### config.mk
export PLATFORM = ihp-sg13g2
export DESIGN_NAME = dl1_wbuf
export DESIGN_NICKNAME = d
export VERILOG_FILES = /design/src/rtl/dl1_wbuf.sv
export SDC_FILE = /design/constraint.sdc
export NUM_CORES = 1
export LEC_CHECK = 0
export BUFFER_PORTS_ARGS = -buffer_cell sg13g2_buf_4
export CAP_MARGIN = 20
export CORE_ASPECT_RATIO = 0.6
export CORE_MARGIN = 20
export CORE_UTILIZATION = 53
export DETAILED_ROUTE_END_ITERATION = 12
export GPL_TIMING_DRIVEN = 0
export PLACE_DENSITY_LB_ADDON = 0.08
export SETUP_SLACK_MARGIN = 0.3
export SLEW_MARGIN = 0
export SYNTH_ARGS = -nofsm -noshare
export SYNTH_HDL_FRONTEND = slang
export SYNTH_SLANG_ARGS = --single-unit
### constraint.sdc
create_clock -name clk_mc -period 1.3 [get_ports clk_mc]
set_input_delay 0.39 -clock clk_mc [delete_from_list [all_inputs] [get_ports clk_mc]]
set_output_delay 0.39 -clock clk_mc [all_outputs]
set_load 0.01 [all_outputs]
### src/rtl/dl1_wbuf.sv
// Posted-write buffer between the DL1 request port and the L2C. Writes are queued and
// drained in order. A read waits until the queue is empty and is then forwarded as-is.
module dl1_wbuf #(
   parameter int DEPTH = 4,
   parameter int AW    = $clog2(DEPTH)
) (
   input  logic          clk_mc,
   input  logic          rst_mc_n,
   input  logic [31:0]   i_dl1_adr,
   input  logic [1:0]    i_dl1_flags,
   input  logic [3:0]    i_dl1_ben,
   input  logic          i_dl1_wen,
   input  logic [31:0]   i_dl1_wdata,
   input  logic          i_dl1_valid,
   output logic [31:0]   o_dl1_rdata,
   output logic          o_dl1_rdata_valid,
   output logic          o_dl1_tlb_fault,
   output logic          o_dl1_stall,
   output logic [31:0]   o_l2c_adr,
   output logic [1:0]    o_l2c_flags,
   output logic [3:0]    o_l2c_ben,
   output logic          o_l2c_wen,
   output logic [31:0]   o_l2c_wdata,
   output logic          o_l2c_valid,
   input  logic [31:0]   i_l2c_rdata,
   input  logic          i_l2c_rdata_valid,
   input  logic          i_l2c_tlb_fault,
   input  logic          i_l2c_stall,
   input  logic          i_ctl_flush_req,
   output logic          o_ctl_flush_ack,
   output logic          o_ctl_wr_fault,
   output logic [31:0]   o_ctl_wr_fault_adr,
   input  logic          i_ctl_fault_clr,
   output logic [AW:0]   o_ctl_occupancy
);

   typedef enum logic [2:0] {
      IDLE     = 3'b001,
      WR_ISSUE = 3'b010,
      RD_ISSUE = 3'b100
   } state_t;

   localparam logic [AW-1:0] PTR_ONE = AW'(1);
   localparam logic [AW:0]   CNT_ONE = (AW+1)'(1);

   state_t        state;
   logic [31:0]   fifo_adr   [DEPTH];
   logic [1:0]    fifo_flags [DEPTH];
   logic [3:0]    fifo_ben   [DEPTH];
   logic [31:0]   fifo_wdata [DEPTH];
   logic [AW-1:0] wr_ptr;
   logic [AW-1:0] rd_ptr;
   logic [AW-1:0] next_ptr;
   logic [AW:0]   count;
   logic          full;
   logic          empty;
   logic          is_idle;
   logic          is_wr;
   logic          is_rd;
   logic          push;
   logic          pop;
   logic          wr_done;
   logic          rd_done;
   logic          rd_beat_seen;
   logic          rd_cacheable;
   logic          more_queued;

   // DEPTH is a power of two, so the count reaches DEPTH exactly when its top bit sets.
   assign full        = count[AW];
   assign empty       = (count == '0);
   assign more_queued = (count > CNT_ONE);
   assign next_ptr    = rd_ptr + PTR_ONE;

   assign is_idle = (state == IDLE);
   assign is_wr   = (state == WR_ISSUE);
   assign is_rd   = (state == RD_ISSUE);

   assign rd_cacheable = (o_l2c_flags == 2'b10);
   assign push    = i_dl1_valid & i_dl1_wen & ~full & ~i_ctl_flush_req & ~is_rd;
   assign wr_done = is_wr & (i_l2c_tlb_fault | ~i_l2c_stall);
   assign pop     = wr_done;
   // An uncached read must have seen its data beat before the L2C may release it.
   assign rd_done = is_rd & (i_l2c_tlb_fault |
                    (~i_l2c_stall & (rd_cacheable | rd_beat_seen | i_l2c_rdata_valid)));

   assign o_dl1_rdata       = is_rd ? i_l2c_rdata : '0;
   assign o_dl1_rdata_valid = is_rd & i_l2c_rdata_valid;
   assign o_dl1_tlb_fault   = is_rd & i_l2c_tlb_fault;
   assign o_ctl_flush_ack   = rst_mc_n & i_ctl_flush_req & empty & is_idle & ~o_l2c_valid;
   assign o_ctl_occupancy   = count;

   always_comb begin
      o_dl1_stall = 1'b0;
      if (rst_mc_n) begin
         if (i_dl1_valid & i_dl1_wen) begin
            o_dl1_stall = ~push;
         end else if (i_dl1_valid) begin
            o_dl1_stall = ~rd_done;
         end else begin
            o_dl1_stall = is_rd & ~rd_done;
         end
      end
   end

   always_ff @(posedge clk_mc) begin
      if (push) begin
         fifo_adr[wr_ptr]   <= i_dl1_adr;
         fifo_flags[wr_ptr] <= i_dl1_flags;
         fifo_ben[wr_ptr]   <= i_dl1_ben;
         fifo_wdata[wr_ptr] <= i_dl1_wdata;
      end
   end

   always_ff @(posedge clk_mc or negedge rst_mc_n) begin
      if (!rst_mc_n) begin
         state              <= IDLE;
         wr_ptr             <= '0;
         rd_ptr             <= '0;
         count              <= '0;
         rd_beat_seen       <= 1'b0;
         o_l2c_adr          <= '0;
         o_l2c_flags        <= '0;
         o_l2c_ben          <= '0;
         o_l2c_wen          <= 1'b0;
         o_l2c_wdata        <= '0;
         o_l2c_valid        <= 1'b0;
         o_ctl_wr_fault     <= 1'b0;
         o_ctl_wr_fault_adr <= '0;
      end else begin
         if (push) wr_ptr <= wr_ptr + PTR_ONE;
         if (pop)  rd_ptr <= next_ptr;
         case ({push, pop})
            2'b10:   count <= count + CNT_ONE;
            2'b01:   count <= count - CNT_ONE;
            default: count <= count;
         endcase

         // Only the first fault is recorded; a fault beats a simultaneous clear.
         if (wr_done & i_l2c_tlb_fault) begin
            if (!o_ctl_wr_fault) o_ctl_wr_fault_adr <= o_l2c_adr;
            o_ctl_wr_fault <= 1'b1;
         end else if (i_ctl_fault_clr) begin
            o_ctl_wr_fault <= 1'b0;
         end

         case (state)
            IDLE: begin
               if (!empty) begin
                  o_l2c_adr   <= fifo_adr[rd_ptr];
                  o_l2c_flags <= fifo_flags[rd_ptr];
                  o_l2c_ben   <= fifo_ben[rd_ptr];
                  o_l2c_wdata <= fifo_wdata[rd_ptr];
                  o_l2c_wen   <= 1'b1;
                  o_l2c_valid <= 1'b1;
                  state       <= WR_ISSUE;
               end else if (i_dl1_valid & ~i_dl1_wen) begin
                  o_l2c_adr    <= i_dl1_adr;
                  o_l2c_flags  <= i_dl1_flags;
                  o_l2c_ben    <= i_dl1_ben;
                  o_l2c_wdata  <= i_dl1_wdata;
                  o_l2c_wen    <= 1'b0;
                  o_l2c_valid  <= 1'b1;
                  rd_beat_seen <= 1'b0;
                  state        <= RD_ISSUE;
               end
            end
            WR_ISSUE: begin
               if (wr_done) begin
                  if (more_queued) begin
                     o_l2c_adr   <= fifo_adr[next_ptr];
                     o_l2c_flags <= fifo_flags[next_ptr];
                     o_l2c_ben   <= fifo_ben[next_ptr];
                     o_l2c_wdata <= fifo_wdata[next_ptr];
                  end else begin
                     o_l2c_valid <= 1'b0;
                     state       <= IDLE;
                  end
               end
            end
            RD_ISSUE: begin
               if (i_l2c_rdata_valid) rd_beat_seen <= 1'b1;
               if (!i_l2c_stall) o_l2c_valid <= 1'b0;
               if (rd_done) begin
                  o_l2c_valid <= 1'b0;
                  state       <= IDLE;
               end
            end
            default: begin
               o_l2c_valid <= 1'b0;
               state       <= IDLE;
            end
         endcase
      end
   end

endmodule

Word level (Yosys, flattened, before mapping):

Memory sizes are Yosys's and may differ from the RTL's.
Cells that the tools add are included.

* register bits after elaboration: 116
* latch bits: 0
* memory bits (writable): 280
* memory bits (read-only): 0
* input bits: 111
* output and inout port bits: 144
* memories kept: 4

* add/sub/neg operators: 4
* $mul: 0
* div/mod/pow operators: 0
* magnitude comparators: 1
* equality and inequality tests: 16
* shift-type cells: 0
* multiplexer cells: 47
* bitwise gates (word level): 29
* reductions and logical operators: 11

Memory list
* fifo_adr: words 4, bits a word 32, read ports 2, clocked after Yosys merged registers in 0, write ports 1, line 47 `logic [31:0] fifo_adr [DEPTH];`
* fifo_wdata: words 4, bits a word 32, read ports 2, clocked after Yosys merged registers in 0, write ports 1, line 50 `logic [31:0] fifo_wdata [DEPTH];`
* fifo_ben: words 4, bits a word 4, read ports 2, clocked after Yosys merged registers in 0, write ports 1, line 49 `logic [3:0] fifo_ben [DEPTH];`
* fifo_flags: words 4, bits a word 2, read ports 2, clocked after Yosys merged registers in 0, write ports 1, line 48 `logic [1:0] fifo_flags [DEPTH];`

Operators by type and width (number)
* 32-bit 2-to-1 mux: 9
* 32-bit case mux with 2 select lines: 2
* 1-bit 2-to-1 mux: 17
* 1-bit AND: 16
* 4-bit 2-to-1 mux: 4
* 4-bit AND reduction: 4
* 3-bit 2-to-1 mux: 5
* 2-bit by 1-bit != test with 1-bit output, second input constant: 5
* 1-bit NOT: 9
* 3-bit case mux with 3 select lines: 1
* 2-bit 2-to-1 mux: 4
* 4-bit case mux with 2 select lines: 1
* 2-bit nonzero test: 4
* 2-bit != test, second input constant: 3
* 3-bit by 2-bit != test with 1-bit output, second input constant: 2
* 3-bit case mux with 2 select lines: 1
* 2-bit by 1-bit adder with 2-bit output, second input constant: 2
* 2-bit == test, second input constant: 2
* 1-bit bitwise OR: 4
* 2-bit case mux with 2 select lines: 1
* 2-bit AND reduction: 2
* 3-bit by 1-bit adder with 3-bit output, second input constant: 1
* 3-bit by 1-bit == test with 1-bit output, second input constant: 1
* 3-bit by 2-bit == test with 1-bit output, second input constant: 1
* 7 further kinds: 7

Longest topological paths before layout:

Gate-level depths: netlist (run 1).

* depth in word-level cells: 11
* depth in mapped cells: 10

Least setup slack after synthesis (run 1):

Ideal clock, no wire load.

* path kind: input to register
* from: in i_dl1_wen
* to: mem fifo_adr[1][0]
* setup time: 0.122 ns
* data arrival time: 1.234 ns
* data required time: 1.178 ns
* path slack: -0.056 ns
* cell stages on the path: 8
* cell sequence: nor2b_1 > and4_1 > buf_8 > nand2_2 > nor2_2 > buf_8 > buf_16 > mux2_1

* longest elaborated chain between the ends: 6

Ends and longest elaborated chain
* from (decl): line 12 `input logic i_dl1_wen,`
* 1-bit AND (4 in a row): line 79 `assign push = i_dl1_valid & i_dl1_wen & ~full & ~i_ctl_flush_req & ~is_rd;`
* 1-bit 2-to-1 mux: line 106 `if (push) begin`
* 1-bit 2-to-1 mux (not written as such): line 107 `fifo_adr[wr_ptr] <= i_dl1_adr;`
* to (decl): line 47

No other way between the ends.

Final worst setup path (run 1):

* from: reg state[1]
* to: out o_dl1_stall

* longest elaborated chain between the ends: 7
* elaborated cells between the ends (all ways): 10
* classes of those cells: 1 x eq/ne; 3 x mux; 6 x bitwise

Ends and longest elaborated chain
* from (decl): line 46 `state_t state;`
* from (signal assigned): line 116 `state <= IDLE;`
* from (signal assigned): line 155 `state <= WR_ISSUE;`
* from (signal assigned): line 164 `state <= RD_ISSUE;`
* 3-bit == test *: line 76 `assign is_rd = (state == RD_ISSUE);`
* 1-bit AND: line 83 `assign rd_done = is_rd & (i_l2c_tlb_fault |`
* 1-bit NOT: line 98, 100
* 1-bit AND: line 100 `o_dl1_stall = is_rd & ~rd_done;`
* 1-bit 2-to-1 mux: line 97 `end else if (i_dl1_valid) begin`
* 1-bit 2-to-1 mux *: line 95 `if (i_dl1_valid & i_dl1_wen) begin`
* 1-bit 2-to-1 mux *: line 94 `if (rst_mc_n) begin`
* to (decl): line 18 `output logic o_dl1_stall,`

Mark *: on every way between the ends. The rest lies on a longest branch, timed or not.

==> metrics, run 1 <==
status=finished, violations left; failing checks=setup timing; CP Capture Type=output port; Combinational Power Share=41.2%; crit path DAT=around 1.2 ns; post-synth cell types=32; total iterations of the first detailed-routing run=5; gr usage total=12.3%; pwr/cell area=1210 nW/um2; # IOs=around 260; post-synthesis mux area share=between 20% and 30%; Die Wd=391 um; Max Slew Vio Count=0; Hold Crit Start=i_ctl_fault_clr; fmax=between 600 and 700 MHz; number of fillers in the final layout=about 2800; multi-input combinational cell area=16600 um2; total number of vias=16100; critical path required time=0.91 ns; Simple-Gate Fraction of Synth Area=approximately 16%; total power draw=approximately 65 mW; Hold Fails Final Rpt=0; clk root buf=buf_16; post-synthesis compound-gate area fraction=about 2.0%; largest net degree at the start of global routing=9; Cells after DPL=approximately 2500; Final Instance Area=53900 um2; DRT Wirelength=95.9 mm; main combinational cell family by area after synthesis=multiplexers; share of layout cells above drive strength 1=25.9%; Tmin final=1.58 ns; final hold slack=0.252 ns; CP Launch Type=flop; max cap viols=0; measured slew at the worst slew-check pin=0.292 ns; static leakage=1800 nW; H-tree depth=3; clock buffer count from CTS=just under 60; post-layout util=73.9%; relative slew slack=88.4%; DRC Markers=0; cell area after synthesis=just under 40000 um2; XOR/XNOR share of the synthesized area=less than 1%; ant diodes=0; Starting Density=a little over half; net switching power=17.1 mW; GRT Residual Overflow=0; switch share=a little over a quarter; area growth from synthesis to layout=37.3%; pins over their fanout limit=0; wire per inst=around 36 um; antenna violations before repair=0; FF-to-FF path depth=13; die footprint=a little under 100000 um2; FF-to-FF setup slack=-0.25 ns; die height=around 250 um; Layout Cells excl Fill=2680; r2r startpoint=state[1]; core region area=72900 um2; RR Endpoint=fifo_wdata[0][14]; Final nets=2786; Hold EP=o_ctl_wr_fault; Max clock buf depth=3; post-synthesis sequential area ratio=49.4%; crit path max fanout=5; peak supply drop=15500 uV; Reg clk slew, reported paths=~0.03 ns; Hold Crit Depth=2; Placer Congestion=0.483; CTS tree=done; Seq. cell area=19500 um2; Seq pwr share=a little over two fifths; port bufs=184; TAP cells=0; Via density=~6; Hold Crit Class=in2reg; Placed Area=45300 um2; #FFs+latches synth=396; Post-Syn Area per Cell=around 21 um2; Final setup violation count=roughly 400; Clk Latency, worst-skew pair=0.29 ns; vias in the first global route=between 15000 and 20000; first-pass GRT wire length=138 mm; # rows=55; Antenna Nets Post-Route=0; final worst path period share=121%; cell-internal power=roughly 48 mW; Clk pwr share=between 10% and 20%; unrepaired setup endpoints after global routing=yes; Synth Warn #=1; Final Skew=just under 0.008 ns; # clock sinks=396; DRT iter0 DRCs=893; HPWL Detailed=just over 70 mm; Setup Crit Path Kind=reg2out; Cells after Synth=1868; Setup WS post-layout=-0.279 ns
## synthesized netlist by cell type, drive strengths merged
cell    instances  area (um2)
nand3b          2        25.4
nor2          218        1590
xor2            1        14.5
a21oi          72         653
tiehi           1        7.26
nand3          74         671
and3            1        12.7
nor3            5        59.9
or2            71         644
mux2          523        9490
o21ai          11        99.8
nor4           70        1520
nand2          82         599
dfrbpq        396       19400
buf           211        3250
inv             6        32.7
a21o            1        12.7
and2           35         318
and4            1        14.5
nand2b         75         680
nand4           1        10.9
or3             1        12.7
nor2b           4        43.5
xnor2           6        87.1
## critical path: stages, from the launching register on
cell	delay [ns]
dfrbpq_2	0.18
buf_8	0.08
nand3b_1	0.13
buf_2	0.13
nand4_1	0.05
buf_2	0.10
nand2_2	0.06
a21oi_2	0.08
buf_8	0.09
## layout by cell type, fill, tap and decap left out, drive strengths merged, types with 4 or more instances in the layout
| cell | instances |
|---|---|
| nor4 | 70 |
| nand3 | 74 |
| or2 | 71 |
| a21oi | 72 |
| nand2b | 75 |
| and2 | 35 |
| nand2 | 82 |
| mux2 | 523 |
| nor3 | 5 |
| nor2b | 4 |
| o21ai | 11 |
| inv | 7 |
| xnor2 | 6 |
| buf | 743 |
| tiehi | 280 |
| dfrbpq | 396 |
| nor2 | 218 |
## per-layer routing
metal,global-route usage [%],vias to the layer above,routed length [um]
Metal5,0,-,16
Metal4,0.148,3,1970
Metal3,21.4,349,45200
Metal2,28.2,7673,48800
Metal1,-,8042,-
## area by class of cell
cell class	count	area share (%)
plain buffers	211	6.93
clock buffers	65	5.47
clock inverters	1	0.0202
inverters	6	0.0741
multi-input cells	1254	30.8
flip-flops and latches	396	36.2
tie cells	280	3.77
repair buffers	467	16.7
## repair_timing
item / CTS / global route
hold buffers: 0 / 0
setup buffers: 77 / 70
endpoints found under the setup margin: 623 / 576
pin swaps: 13 / 15
resized for setup: 339 / 174
## worst max path at each step
stage,start,to,slack (ns)
detailed placement,rst_mc_n,o_ctl_flush_ack,-0.81
floorplan,i_l2c_tlb_fault,o_l2c_flags[0],-0.05
global placement,rst_mc_n,o_ctl_flush_ack,-0.71
global route,state[1],o_dl1_stall,-0.37
CTS,state[1],o_dl1_stall,-0.26
finish,state[1],o_dl1_stall,-0.28
## power by group through the flow
stage | registers [mW] | clock network, mW | logic, mW
floorplan | 26.6 | 0 | 15.6
global placement | 27.0 | 0 | 21.1
finish | 27.3 | 11.1 | 27.0
global route | 27.8 | 11.6 | 28.6
CTS | 27.1 | 11.1 | 25.1
detailed placement | 27.2 | 0 | 22.5
## cell families (layout without fill, tap and decap cells)
kind of cell,count (synthesis),after routing
XOR/XNOR,7,7
AO/OA/AOI/OAI,84,84
AND/OR/NAND/NOR,640,640
other,1,280
multiplexers,523,523
buffers and inverters,217,750
flip-flops,396,396
## stage by stage
step / setup TNS, ns / worst slack [ns]
floorplan: -5.58 / -0.0533
global placement: -90.84 / -0.708
detailed placement: -202.27 / -0.811
CTS: -62.74 / -0.261
global route: -97.77 / -0.375
finish: -69.30 / -0.279
## state kept, by name (all words and copies together), names as in the netlist
name,flops
rd_beat_seen,1
o_l2c_wdata,32
fifo_adr,128
fifo_wdata,128
o_l2c_adr,32
o_l2c_wen,1
o_ctl_occupancy,3
o_l2c_flags,2
fifo_ben,16
wr_ptr,2
fifo_flags,8
o_ctl_wr_fault,1
rd_ptr,2
state,3
o_ctl_wr_fault_adr,32
o_l2c_valid,1
o_l2c_ben,4
No activity file was read; power rests on OpenSTA's default activity.
==> run 2: changes to the inputs <==
--- a/config.mk
+++ b/config.mk
@@ -12,6 +12,7 @@
 export CORE_UTILIZATION = 53
 export DETAILED_ROUTE_END_ITERATION = 12
 export GPL_TIMING_DRIVEN = 0
+export MAX_ROUTING_LAYER = Metal4
 export PLACE_DENSITY_LB_ADDON = 0.08
 export SETUP_SLACK_MARGIN = 0.3
 export SLEW_MARGIN = 0
==> run 2 against run 1 <==
Net effect:
- the run still ends with setup timing unresolved
- largest cell class unchanged
- critical path depth did not move
- critical endpoint unchanged
- highest routed layer is now Metal4
- sequential power barely moved
- setup slack improved by 0.0044 ns
- largest power group unchanged
==> metrics, run 2 (synthesis gave the netlist of run 1 again) <==
Final Instance Area=53900 um2 (about the same); TAP cells=0 (unchanged); Placed Area=45300 um2 (unchanged); # rows=55 (unchanged); FF-to-FF setup slack=-0.25 ns (about the same); status=finished, violations left (unchanged); ant diodes=0 (unchanged); number of fillers in the final layout=2770 (was 2757); die height=251 um (unchanged); static leakage=1800 nW (about the same); FF-to-FF path depth=13 (unchanged); max cap viols=0 (unchanged); clock buffer count from CTS=59 (unchanged); cells along the critical path=buf_8 > nand3b_1 > buf_2 > nand4_1 > buf_2 > nand2_2 > a21oi_2 > buf_8 (unchanged); crit path DAT=1.18 ns (was 1.19 ns); HPWL Detailed=71.1 mm (unchanged); Setup WS pre-CTS=-0.811 ns (unchanged); cell at the slowest stage of the critical path=dfrbpq_2 (unchanged); area growth from synthesis to layout=37.3% (about the same); final worst path period share=121% (about the same); commonest non-fill, non-tap cell in the layout=mux2_1 (unchanged); H-tree depth=3 (unchanged); largest net degree at the start of global routing=9 (unchanged); die footprint=98100 um2 (unchanged); Hold Crit Start=i_ctl_fault_clr (unchanged); CP Capture Type=output port (unchanged); post-layout util=73.8% (was 73.9%); Hold Fails Final Rpt=0 (unchanged); pwr/cell area=1210 nW/um2 (about the same); wire per inst=35.8 um (about the same); CTS tree=done (unchanged); Final nets=2784 (was 2786); max layer used=Metal4 (was Metal5); crit path max fanout=5 (unchanged); measured slew at the worst slew-check pin=0.285 ns (was 0.292 ns); DRC Markers=0 (unchanged); Starting Density=53.8% (unchanged); CP Launch Type=flop (unchanged); Tmin final=1.57 ns (was 1.58 ns); Final Skew=0.00867 ns (was 0.00794 ns); vias in the first global route=17100 (was 17000); first-pass GRT wire length=138 mm (about the same); Largest regs=fifo_adr: 128 flops, fifo_wdata: 128 flops (unchanged); Metal3 wire length=45.2 mm (about the same); total number of vias=16100 (about the same); Max Slew Vio Count=0 (unchanged); # IOs=255 (unchanged); Hold Crit Class=in2reg (unchanged); antenna violations before repair=0 (unchanged); Setup Crit Path Kind=reg2out (unchanged); peak supply drop=20700 uV (was 15500 uV); fmax=635 MHz (was 633 MHz); Reg clk slew, reported paths=0.03 ns (about the same); pins over their fanout limit=0 (unchanged); GRT Residual Overflow=0 (unchanged); gr usage total=17.0% (was 12.3%); most frequent cells in the layout=523 x mux2_1, 349 x dfrbpq_1, 280 x tiehi (unchanged); clk root buf=buf_16 (unchanged); critical path required time=0.91 ns (about the same); total iterations of the first detailed-routing run=5 (unchanged); # clock sinks=396 (unchanged); CP max stage delay=0.18 ns (about the same); RR Endpoint=fifo_wdata[0][11] (was fifo_wdata[0][14]); Hold Crit Depth=2 (unchanged); TNS Setup=-68.02 ns (was -69.30 ns); Placer Congestion=0.594 (was 0.483); unrepaired setup endpoints after global routing=yes (unchanged); multi-input combinational cell area=16600 um2 (unchanged); DRT Wirelength=95.7 mm (was 95.9 mm); DRT iter0 DRCs=855 (was 893); r2r startpoint=state[1] (unchanged); core region area=72900 um2 (unchanged); relative slew slack=88.6% (was 88.4%); Hold EP=o_ctl_wr_fault (unchanged); CP startpoint=state[1] (unchanged); Die Wd=391 um (unchanged); Final setup violation count=395 (unchanged); Seq. cell area=19500 um2 (unchanged); Setup WS post-layout=-0.274 ns (was -0.279 ns); Clk Latency, worst-skew pair=0.29 ns (about the same); Max clock buf depth=3 (unchanged); Via density=6.01 (was 6.00); Metal4 WL=2.43 mm (was 1.97 mm); Metal2 Routed Length=48.1 mm (was 48.8 mm); Antenna Nets Post-Route=0 (unchanged); port bufs=184 (unchanged); failing checks=setup timing (unchanged); share of layout cells above drive strength 1=25.9% (about the same)
[run 2: what timing repair did]
item,in CTS,in global routing
gates resized for setup,339,173
setup buffers,77,68
pin swaps,13,15
endpoints found under the setup margin,623,576
hold buffers,0,0
[run 2: worst max-delay path: cells and delay by family, from the launching register on]
kind,cells,cell delay [ns]
compound gates,1,0.08
buf+inv,4,0.40
flops,1,0.18
simple gates,3,0.24
[run 2: per-stage QoR]
stage	total power, mW	instances	hold WS [ns]
2_1_floorplan	42.2	2147	0.282
3_3_place_gp	48.1	2331	0.293
3_5_place_dp	49.8	2467	0.291
4_1_cts	63.3	2610	0.202
5_1_grt	67.9	2678	0.193
6_report	65.3	2678	0.250
[run 2: layout make-up]
class / count / area share [%]
tie: 280 / 3.77
clock inverter: 1 / 0.0202
buffer: 211 / 6.94
clock buffer: 65 / 5.47
sequential: 396 / 36.2
timing repair buffer: 465 / 16.7
inverter: 6 / 0.0741
multi-input combinational: 1254 / 30.8
[run 2: report_power, final]
part	internal [mW]	switching [mW]
Sequential	24.8	2.56
Clock	7.27	3.87
Combinational	16.2	10.6
[run 2: per-layer routing]
layer | vias to the layer above | GRT usage (%)
Metal2 | 7672 | 28.1
Metal5 | - | -
Metal3 | 389 | 21.4
Metal4 | 0 | 0.192
Metal1 | 8034 | -
[run 2: worst max path at each step]
stage	endpoint	slack, ns
floorplan	o_l2c_flags[0]	-0.05
global placement	o_ctl_flush_ack	-0.71
detailed placement	o_ctl_flush_ack	-0.81
CTS	o_dl1_stall	-0.26
global route	o_dl1_stall	-0.37
finish	o_dl1_stall	-0.27
==> run 3: changes to the inputs <==
--- a/config.mk
+++ b/config.mk
@@ -8,7 +8,6 @@
 export BUFFER_PORTS_ARGS = -buffer_cell sg13g2_buf_4
 export CAP_MARGIN = 20
 export CORE_ASPECT_RATIO = 0.6
-export CORE_MARGIN = 20
 export CORE_UTILIZATION = 53
 export DETAILED_ROUTE_END_ITERATION = 12
 export GPL_TIMING_DRIVEN = 0
==> run 3 against run 2 <==
Net effect:
- the flow still finishes with violations (setup timing)
- non-clock buffer count fell by 28
- cell count fell by 1.0%
- via count fell by 0.87%
- clock skew fell by 0.0022 ns
- clock-buffer cell count did not move
- critical endpoint is now wr_ptr[1]
- largest power group unchanged
==> metrics, run 3 (synthesis gave the netlist of run 1 again) <==
core region area=72900 um2 (unchanged); Antenna Nets Post-Route=0 (unchanged); clk root buf=buf_16 (unchanged); FF-to-FF path depth=17 (was 13); crit path DAT=1.83 ns (was 1.18 ns); status=finished, violations left (unchanged); CP startpoint=state[1] (unchanged); Clk pwr share=17.2% (was 17.1%); cells along the critical path=buf_8 > nand3b_1 > buf_2 > buf_2 > and4_1 > buf_8 > nand2_2 > buf_1 > buf_1 > buf_1 > buf_1 > buf_1 > buf_1 > buf_1 > buf_1 > buf_1 > xnor2_1 (was buf_8 > nand3b_1 > buf_2 > nand4_1 > buf_2 > nand2_2 > a21oi_2 > buf_8); TAP cells=0 (unchanged); die footprint=94900 um2 (was 98100 um2); Reg clk slew, reported paths=0.03 ns (about the same); Max clock buf depth=3 (unchanged); # clock sinks=396 (unchanged); Clk Latency, worst-skew pair=0.29 ns (about the same); CP Launch Type=flop (unchanged); Metal3 wire length=44.3 mm (was 45.2 mm); CTS tree=done (unchanged); # rows=55 (unchanged); total iterations of the first detailed-routing run=5 (unchanged); top cell family by delay on the critical path=buffers and inverters (unchanged); H-tree depth=3 (unchanged); wire per inst=35.9 um (was 35.8 um); port bufs=184 (unchanged); Largest regs=fifo_adr: 128 flops, fifo_wdata: 128 flops (unchanged); DRC Markers=0 (unchanged); r2r startpoint=state[1] (unchanged); Metal4 WL=3.07 mm (was 2.43 mm); clock buffer count from CTS=59 (unchanged); RR Endpoint=wr_ptr[1] (was fifo_wdata[0][11]); DRT iter0 DRCs=897 (was 855); CP Capture Type=flop (was output port); relative slew slack=87.5% (was 88.6%); TNS Setup=-98.95 ns (was -68.02 ns); max cap viols=0 (unchanged); failing checks=setup timing (unchanged); net switching power=16.9 mW (was 17.0 mW); GRT Residual Overflow=0 (unchanged); unrepaired setup endpoints after global routing=yes (unchanged); CP max stage delay=0.19 ns (was 0.18 ns); post-layout util=73.0% (was 73.8%); final worst path period share=129% (was 121%); Starting Density=53.8% (unchanged); Tmin final=1.67 ns (was 1.57 ns); gr usage total=17.6% (was 17.0%); most frequent cells in the layout=523 x mux2_1, 391 x dfrbpq_1, 280 x tiehi (was 523 x mux2_1, 349 x dfrbpq_1, 280 x tiehi); Max Slew Vio Count=0 (unchanged); crit path buf inv count=13 (was 4); number of cells on the critical path=17 (was 8); largest net degree at the start of global routing=9 (unchanged); fmax=598 MHz (was 635 MHz); total number of vias=16000 (was 16100); area growth from synthesis to layout=35.8% (was 37.3%); total power draw=64.5 mW (was 65.3 mW); Final Skew=0.00649 ns (was 0.00867 ns); Final nets=2756 (was 2784); die height=246 um (was 251 um); Placer Congestion=0.578 (was 0.594); cell-internal power=47.6 mW (was 48.3 mW); max layer used=Metal4 (unchanged); Setup WS post-layout=-0.373 ns (was -0.274 ns); HPWL Detailed=69.5 mm (was 71.1 mm); peak supply drop=17200 uV (was 20700 uV); number of fillers in the final layout=2769 (was 2770); critical path required time=1.46 ns (was 0.91 ns); static leakage=1830 nW (was 1800 nW); crit path capture=wr_ptr[1] (was o_dl1_stall); Combinational Power Share=40.7% (was 41.1%); Final setup violation count=424 (was 395); # IOs=255 (unchanged); Via density=6.02 (was 6.01); FF-to-FF setup slack=-0.37 ns (was -0.25 ns); ant diodes=0 (unchanged); Die Wd=386 um (was 391 um); antenna violations before repair=0 (unchanged); commonest non-fill, non-tap cell in the layout=mux2_1 (unchanged); crit path max fanout=5 (unchanged); pwr/cell area=1210 nW/um2 (about the same); switch share=26.1% (about the same); first-pass GRT wire length=140 mm (was 138 mm); CP most frequent cell=buf_1; measured slew at the worst slew-check pin=0.313 ns (was 0.285 ns); Seq pwr share=42.1% (was 41.9%); share of layout cells above drive strength 1=24.5% (was 25.9%); cell at the slowest stage of the critical path=dfrbpq_2 (unchanged); hold buffer count at CTS=0 (unchanged); pins over their fanout limit=0 (unchanged); Hold Crit Class=in2reg (unchanged); DRT Wirelength=95.2 mm (was 95.7 mm); Setup Crit Path Kind=reg2reg (was reg2out); vias in the first global route=17200 (was 17100); Metal2 Routed Length=47.8 mm (was 48.1 mm); Hold Fails Final Rpt=0 (unchanged)
-- run 3: layout make-up --
cell class	count	area, um2	area share, %
Multi-Input combinational cell	1254	16600	31.2
Buffer	211	3760	7.06
Timing Repair Buffer	437	8480	15.9
Sequential cell	396	19400	36.4
Clock inverter	1	10.9	0.0204
Clock buffer	65	2950	5.53
Tie cell	280	2030	3.81
Inverter	6	39.9	0.0749
-- run 3: how the worst min path moves through the flow --
stage	from	end	slack, ns	depth (start not counted)
after global placement	rd_ptr[0]	rd_ptr[1]	0.29	2
after CTS	i_ctl_fault_clr	o_ctl_wr_fault	0.22	2
after floorplan	rd_ptr[0]	rd_ptr[1]	0.28	2
after detailed placement	rd_beat_seen	rd_beat_seen	0.30	2
after global routing	i_ctl_fault_clr	o_ctl_wr_fault	0.23	2
final	i_ctl_fault_clr	o_ctl_wr_fault	0.26	2
-- run 3: routing by layer --
metal	vias to the layer above	global-route usage, %
Metal1	7975	-
Metal2	7574	29.4
Metal3	406	22.0
Metal4	0	0.448
Metal5	-	-
-- run 3: power groups by stage --
stage | clock, mW | sequential [mW] | combinational [mW]
after floorplan | 0 | 26.6 | 15.6
after global placement | 0 | 27.0 | 21.1
after detailed placement | 0 | 27.2 | 22.5
after CTS | 11.1 | 27.1 | 25.5
after global routing | 11.5 | 27.6 | 27.9
final | 11.1 | 27.1 | 26.2
-- run 3: metrics by stage --
step | setup WS (ns) | cells | hold slack (ns) | instance area, um2
3_5_place_dp | -0.753 | 2467 | 0.297 | 45300
2_1_floorplan | -0.0533 | 2147 | 0.282 | 41600
3_3_place_gp | -0.810 | 2331 | 0.292 | 44300
6_report | -0.373 | 2650 | 0.264 | 53300
4_1_cts | -0.324 | 2636 | 0.221 | 53000
5_1_grt | -0.501 | 2650 | 0.225 | 53300
-- run 3: timing repair --
item | 4_1_cts | 5_1_grt
pin swaps | 21 | 6
setup buffers | 103 | 14
setup endpoints to repair | 573 | 582
gates resized for setup | 402 | 26
